[config.mk]
export PLATFORM = asap7
export DESIGN_NAME = lc_trans_sequencer
export DESIGN_NICKNAME = d
export VERILOG_FILES = /design/src/rtl/lc_trans_sequencer.sv
export SDC_FILE = /design/constraint.sdc
export NUM_CORES = 1
export LEC_CHECK = 0
export BUFFER_PORTS_ARGS = -buffer_cell BUFx2_ASAP7_75t_R
export CAP_MARGIN = 10
export CORE_AREA = 1 1 7.2 7.4
export CORNER = WC
export DETAILED_ROUTE_END_ITERATION = 12
export DIE_AREA = 0 0 8.2 8.4
export PLACE_DENSITY = 0.75
export SLEW_MARGIN = 20
export SYNTH_ARGS = -nofsm -noshare
export SYNTH_HDL_FRONTEND = slang
export SYNTH_SLANG_ARGS = --single-unit
[constraint.sdc]
# times in ps, capacitances in fF
create_clock -name clk -period 480 [get_ports clk]
set_clock_uncertainty 15 [all_clocks]
set_input_delay 96 -clock clk [delete_from_list [all_inputs] [get_ports clk]]
set_output_delay 96 -clock clk [all_outputs]
set_load 2 [all_outputs]
[src/rtl/lc_trans_sequencer.sv]
// Arbitrates software/JTAG lifecycle transition requests, checks legality, issues
// a single transition command to the LC FSM and reports completion, failure or timeout.
module lc_trans_sequencer #(
  parameter int TIMEOUT_CYC = 16,
  parameter int MAX_FAIL    = 3
) (
  input  logic       clk,
  input  logic       rst_n,
  input  logic [1:0] req_valid,
  input  logic [2:0] req_target0,
  input  logic [2:0] req_target1,
  output logic [1:0] req_ready,
  output logic [1:0] resp_valid,
  output logic [1:0] resp_status,
  input  logic [2:0] cur_state,
  output logic       trans_cmd,
  output logic [2:0] trans_target,
  input  logic       trans_done,
  input  logic       trans_ok,
  output logic       busy,
  output logic       locked,
  output logic [1:0] fail_cnt
);

  typedef enum logic [2:0] {
    ST_IDLE  = 3'd0,
    ST_CHECK = 3'd1,
    ST_CMD   = 3'd2,
    ST_WAIT  = 3'd3,
    ST_RESP  = 3'd4
  } state_t;

  localparam logic [1:0] STS_OK      = 2'b00;
  localparam logic [1:0] STS_ILLEGAL = 2'b01;
  localparam logic [1:0] STS_FAIL    = 2'b10;
  localparam logic [1:0] STS_TIMEOUT = 2'b11;

  localparam logic [2:0] LC_RAW = 3'd0;
  localparam logic [2:0] LC_TU0 = 3'd1;
  localparam logic [2:0] LC_TL0 = 3'd2;
  localparam logic [2:0] LC_RMA = 3'd3;

  localparam logic [7:0] TMO_LAST   = 8'(TIMEOUT_CYC - 1);
  localparam logic [1:0] FAIL_LIMIT = 2'(MAX_FAIL);

  state_t     state_q, state_d;
  logic       rr_q, rr_d;
  logic       grant_q, grant_d;
  logic [2:0] target_q, target_d;
  logic [7:0] timer_q, timer_d;
  logic [1:0] status_q, status_d;
  logic [1:0] fail_q, fail_d;
  logic       locked_q, locked_d;
  logic [1:0] ready_c;
  logic       gsel;

  function automatic logic is_legal(input logic [2:0] from, input logic [2:0] to);
    is_legal = ((from == LC_RAW) && (to == LC_TU0)) ||
               ((from == LC_TU0) && (to == LC_TL0)) ||
               ((from == LC_TL0) && (to == LC_TU0)) ||
               ((from == LC_TU0) && (to == LC_RMA)) ||
               ((from == LC_TL0) && (to == LC_RMA));
  endfunction

  // Round-robin: the favoured requester wins if valid, otherwise the other one.
  always_comb begin
    if (rr_q == 1'b0) gsel = req_valid[0] ? 1'b0 : 1'b1;
    else              gsel = req_valid[1] ? 1'b1 : 1'b0;
  end

  always_comb begin
    state_d  = state_q;
    rr_d     = rr_q;
    grant_d  = grant_q;
    target_d = target_q;
    timer_d  = timer_q;
    status_d = status_q;
    fail_d   = fail_q;
    locked_d = locked_q | (fail_q >= FAIL_LIMIT);
    ready_c  = 2'b00;
    case (state_q)
      ST_IDLE: begin
        if (|req_valid) begin
          ready_c[gsel] = 1'b1;
          grant_d       = gsel;
          target_d      = gsel ? req_target1 : req_target0;
          rr_d          = ~gsel;
          status_d      = STS_OK;
          state_d       = ST_CHECK;
        end
      end
      ST_CHECK: begin
        if (is_legal(cur_state, target_q) && !locked_q) begin
          state_d = ST_CMD;
        end else begin
          status_d = STS_ILLEGAL;
          state_d  = ST_RESP;
        end
      end
      ST_CMD: begin
        timer_d = 8'd0;
        state_d = ST_WAIT;
      end
      ST_WAIT: begin
        timer_d = timer_q + 8'd1;
        // Completion wins over a timeout landing in the same cycle.
        if (trans_done) begin
          status_d = trans_ok ? STS_OK : STS_FAIL;
          state_d  = ST_RESP;
        end else if (timer_q == TMO_LAST) begin
          status_d = STS_TIMEOUT;
          state_d  = ST_RESP;
        end
      end
      ST_RESP: begin
        if ((status_q != STS_OK) && (fail_q != 2'd3)) fail_d = fail_q + 2'd1;
        state_d = ST_IDLE;
      end
      default: state_d = ST_IDLE;
    endcase
  end

  always_ff @(posedge clk or negedge rst_n) begin
    if (!rst_n) begin
      state_q  <= ST_IDLE;
      rr_q     <= 1'b0;
      grant_q  <= 1'b0;
      target_q <= 3'd0;
      timer_q  <= 8'd0;
      status_q <= STS_OK;
      fail_q   <= 2'd0;
      locked_q <= 1'b0;
    end else begin
      state_q  <= state_d;
      rr_q     <= rr_d;
      grant_q  <= grant_d;
      target_q <= target_d;
      timer_q  <= timer_d;
      status_q <= status_d;
      fail_q   <= fail_d;
      locked_q <= locked_d;
    end
  end

  // The accept pulse is combinational, so it is gated to stay quiet during reset.
  assign req_ready    = ready_c & {2{rst_n}};
  assign resp_valid   = (state_q == ST_RESP) ? (grant_q ? 2'b10 : 2'b01) : 2'b00;
  assign resp_status  = status_q;
  assign trans_cmd    = (state_q == ST_CMD);
  assign trans_target = target_q;
  assign busy         = (state_q != ST_IDLE);
  assign locked       = locked_q;
  assign fail_cnt     = fail_q;

endmodule

==> results of run 1 <==
-- metrics by stage --
step / setup slack (ps) / hold slack (ps)
2_1_floorplan: 5.65 / 52.8
4_1_cts: 3.04 / 12.7
3_3_place_gp: 37.3 / 67.0
3_5_place_dp: 30.9 / 67.4
6_report: 15.7 / 13.0
5_1_grt: 1.59 / 6.84
-- per-layer routing --
metal	part of all wire	GRT usage	up-vias	wire length [microns]
M7	0	0	-	0
M6	0	0	0	0
M5	0.081	0.0439	0	29
M4	0.084	0.0162	23	30
M3	0.48	0.133	82	171
M2	0.35	0.146	772	125
M1	-	-	577	-
-- critical path: cells and delay by family, from the launching register on --
kind                   cells  cell delay, ps
and+or+nand+nor            3             117
buffers and inverters      2              52
DFF                        1             115
-- state kept, by name, indices dropped and copies added (netlist names) --
name	cells
fail_cnt	2
grant_q	1
locked	1
resp_status	2
rr_q	1
state_q	3
timer_q	8
trans_target	3
-- how the worst min path moves through the flow --
stage / startpoint / end / slack (ps) / depth (start not counted)
floorplan: rst_n / fail_cnt[0] / 53 / 0
detailed placement: timer_q[7] / timer_q[7] / 67 / 1
global placement: timer_q[7] / timer_q[7] / 67 / 1
global route: rst_n / rr_q / 7 / 2
CTS: rst_n / rr_q / 13 / 2
finish: rst_n / rr_q / 13 / 2
-- final cells by class --
| cell class | instances | area [sq um] |
|---|---|---|
| fillers | 214 | 14.6 |
| tie cells | 21 | 0.919 |
| repair buffers | 43 | 3.13 |
| multi-input cells | 87 | 8.59 |
| well taps | 46 | 1.34 |
| clock buffers | 4 | 0.423 |
| inverters | 28 | 1.28 |
| flip-flops and latches | 21 | 7.96 |
-- cells in the mapped netlist (all sizes together) --
library cell | count | area, sq um
BUF | 4 | 0.292
AND4 | 2 | 0.204
DFFASRHQN | 21 | 7.96
OAI22 | 1 | 0.146
OR3 | 8 | 0.700
AO22 | 1 | 0.131
NOR2 | 8 | 0.700
AND3 | 5 | 0.437
INV | 28 | 1.24
NAND2 | 8 | 0.700
AND2 | 8 | 0.700
OAI21 | 8 | 0.933
TIEHI | 1 | 0.0437
OR5 | 2 | 0.233
AOI21 | 5 | 0.583
AO32 | 2 | 0.233
OA211 | 4 | 0.467
AO21 | 15 | 1.31
OA21 | 4 | 0.408
OR4 | 5 | 0.539
OR2 | 1 | 0.0875
-- cells by family after synthesis --
kind of cell | after synthesis
buffers and inverters | 32
flip-flops | 21
other | 1
AO/OA/AOI/OAI | 40
AND/OR/NAND/NOR | 47
-- timing repair --
item | CTS | global route
hold buffers | 1 | 0
pin swaps | 0 | 1
resized for setup | 1 | 4
setup endpoints to repair | 4 | 4
setup buffers | 3 | 2
endpoints found under the hold margin | 1 | 0
-- where the power goes --
part / switching [mW] / leakage, nW / internal [mW] / total [mW]
Combinational: 0.0455 / 188 / 0.0395 / 0.0852
Clock: 0.0122 / 7.07 / 0.0119 / 0.0241
Sequential: 0.00991 / 49.0 / 0.0489 / 0.0588
Total: 0.0676 / 244 / 0.100 / 0.168
==> flow_metrics.tcl, run 1 <==
set metrics [dict create \
    drc 0 \
    vias 1454 \
    rows 23 \
    routedWlPerCell_microns 1.42 \
    synth_cells 141 \
    period_share 0.967 \
    cts_tree "done" \
    hpwl_microns 292 \
    drv_slew 0 \
    cp_slowest_cell "DFFASRHQNx1" \
    cp_cell_sequence "AND3x2 -> INVx2 -> NOR2x2 -> AND3x1 -> BUFx2" \
    diodes 0 \
    antenna_left 0 \
    via_per_inst 5.82 \
    start_util 0.472 \
    hp-class "input port to asynchronous set/reset pin" \
    r2r-start "timer_q[0]" \
    design.portCount 29 \
    clk_pin_slew_ps 57 \
    grt_usage 0.0686 \
    grt_max_degree 21 \
    clockBufferDepth 2 \
    p_total_mw 0.168 \
    max_freq_mhz 2150 \
    cts-root-buf "BUFx2" \
    mostFrequentLayoutCell "BUFx2" \
    cts-htree-levels 1 \
    ys_seq_elements 21 \
    ys_warn_count 1 \
    tightest_slew_ps 135 \
    setup_viol 0 \
    synthSimpleGateAreaFrac 0.238 \
    required_ps 369 \
    slowest_delay_ps 115 \
    yosysUniqueCellTypes 23 \
    drtIter0Drc 44 \
    synth_compound_area_frac 0.233 \
    place_inst 240 \
    layout_common_cells "46 x BUFx2, 24 x INVx1, 21 x DFFASRHQNx1, 21 x TIEHIx1, 15 x AO21x1" \
    fin_cells 250 \
    power_density_nw_per_um2 7110 \
    synth_adder_area_share 0 \
    netlist_area_sq_um 18.1 \
    ir_drop_mv 1.91 \
    clk_latency_ps 70 \
    cp-end-kind "output pin" \
    rsz0062_at_grt "no" \
    grt_pass1_vias 1404 \
    maxCapViolCount 0 \
    dieArea_sq_um 68.9 \
    fin_nets 220 \
    cts.sinks 21 \
    finalInstanceArea_sq_um 23.6 \
    syn_avg_cell_area_sq_um 0.128 \
    startpoint_type "flip-flop" \
    drive_above_1_share 0.353 \
    total_leakage_power_nw 244 \
    crit_start "state_q[1]" \
    r2r_cells 5 \
    yosysSeqAreaShare 0.441 \
    grt_pass1_wl_microns 596 \
    port_buffers 28 \
    cts_inserted_buffers 3 \
    rrSetupSlack_ps 23 \
    die_w_microns 8.20 \
    core_sq_um 38.2 \
    synth_comb_area_leader "simple AND/OR/NAND/NOR gates" \
    gp_congestion 0.496 \
    totalWireLength_microns 356 \
    fin_util 0.619 \
    crit_path_max_fanout 4 \
    fp.dieH_microns 8.40 \
    drtPass1Iterations 2 \
    path_class "flip-flop to output pin" \
    fin_tns_setup_ps 0 \
    endpoint "req_ready[1]" \
    postPlaceCellArea_sq_um 22.7 \
    synth-xor-area-share 0 \
    syn2layout_area_growth_pct 31.0 \
    status "finished clean" \
    post-route-min-period_ps 464 \
    arrival_ps 353 \
    hold_viol 0 \
    r2r_end "resp_status[0]" \
    slew_headroom 0.580 \
    overflow 0 \
]
Note: power is estimated with default switching activity, not from simulation.
==> inputs of run 2 (changes only) <==
--- a/config.mk
+++ b/config.mk
@@ -11,6 +11,7 @@
 export CORNER = WC
 export DETAILED_ROUTE_END_ITERATION = 12
 export DIE_AREA = 0 0 8.2 8.4
+export MAX_ROUTING_LAYER = M5
 export PLACE_DENSITY = 0.75
 export SLEW_MARGIN = 20
 export SYNTH_ARGS = -nofsm -noshare
==> flow_metrics.tcl, run 2 (same netlist as run 1, synthesis figures left out) <==
set metrics [dict create \
    route.m3.wl_microns 182 \
    setup_viol 0 \
    p_total_mw 0.160 \
    fin_nets 217 \
    rrSetupSlack_ps 21 \
    gp_congestion 0.523 \
    maxCapViolCount 0 \
    antenna_left 0 \
    syn2layout_area_growth_pct 28.9 \
    cts_tree "done" \
    status "finished clean" \
    drive_above_1_share 0.333 \
    hpwl_microns 291 \
    dieArea_sq_um 68.9 \
    top_usage_layer "M2" \
    total_leakage_power_nw 236 \
    finalInstanceArea_sq_um 23.3 \
    via_per_inst 5.79 \
    grt_max_degree 22 \
    fp.dieH_microns 8.40 \
    grt_pass1_vias 1431 \
    grt_usage 0.0912 \
    start_util 0.472 \
    power_density_nw_per_um2 6860 \
    cts_inserted_buffers 3 \
    cts.sinks 21 \
    wl_m4_microns 24 \
    clk_pin_slew_ps 55 \
    core_sq_um 38.2 \
    drtIter0Drc 46 \
    startpoint_type "flip-flop" \
    clk_latency_ps 70 \
    die_w_microns 8.20 \
    hp-class "input port to flip-flop" \
    grt_pass1_wl_microns 614 \
    rows 23 \
    crit_path_max_fanout 7 \
    design.portCount 29 \
    diodes 0 \
    drc 0 \
    max_freq_mhz 2160 \
    mostFrequentLayoutCell "BUFx2" \
    drtPass1Iterations 2 \
    rsz0062_at_grt "yes" \
    cts-root-buf "BUFx2" \
    overflow 0 \
    drv_slew 0 \
    slew_headroom 0.560 \
    post-route-min-period_ps 464 \
    layout_common_cells "44 x BUFx2, 26 x INVx1, 21 x DFFASRHQNx1, 21 x TIEHIx1, 15 x AO21x1" \
    largest_reg_flops 8 \
    postPlaceCellArea_sq_um 22.7 \
    post-place-ws_ps 26.6 \
    vias 1430 \
    required_ps 369 \
    holdWs_ps 55.2 \
    port_buffers 28 \
    use_m4 0.0120 \
    final.setup.worst_slack_ps 16.1 \
    cts-htree-levels 1 \
    grt_util_m3 0.145 \
    arrival_ps 353 \
    m2_usage 0.148 \
    path_class "flip-flop to output pin" \
    tightest_slew_ps 141 \
    routedWlPerCell_microns 1.44 \
    regMostFlops "timer_q" \
    totalWireLength_microns 356 \
    cp-end-kind "output pin" \
    wl_m2_microns 125 \
    clockBufferDepth 2 \
    ir_drop_mv 1.92 \
    period_share 0.967 \
    hold_viol 0 \
]
## run 2: changes by cell type in the layout (fill, tap and decap cells not counted), sizes merged
cell  delta
BUF      -3
## run 2: timing repair
action,in CTS,in global routing
setup buffers,3,0
resized for setup,1,2
hold buffers,0,0
pin swaps,1,1
cloned,0,0
endpoints found under the setup margin,4,2
## run 2: final timing paths
check                            start              to  cells past startpoint
max                         state_q[1]   resp_valid[0]                      4
min                         trans_done      state_q[1]                      3
max reg2reg                 timer_q[2]  resp_status[0]                      5
min reg2reg                fail_cnt[1]     fail_cnt[1]                      1
max in group asynchronous        rst_n          locked                      2
min in group asynchronous        rst_n      timer_q[6]                      2
## run 2: through the flow
step	std cells	setup TNS, ps	util
after floorplan	161	0	-
after global routing	247	-0.00672	0.609
final	247	0	0.609
after detailed placement	240	0	0.593
after CTS	247	0	0.607
after global placement	240	0	0.593
## run 2: area by class of cell
type	instances	area, sq um
sequential	21	7.96
timing repair buffer	40	2.92
tap	46	1.34
fill	226	15.0
multi-input combinational	87	8.59
clock buffer	4	0.292
tie	21	0.919
inverter	28	1.25
## run 2: critical path, cell delays in order, from the launching register on
cell	delay, ps
DFFASRHQNx1	117
INVx1	54
OR3x1	54
NOR2x1	22
BUFx2	36
## run 2: layer usage
layer | part of all wire | up-vias
M4 | 0.067 | 25
M2 | 0.35 | 765
M6 | 0 | 0
M5 | 0.065 | 0
M3 | 0.51 | 69
M1 | - | 571
M7 | 0 | -
## run 2: power by group
group	internal (mW)	total [mW]	switching (mW)
clock network	0.00662	0.0184	0.0118
logic	0.0378	0.0824	0.0444
registers	0.0489	0.0589	0.00995
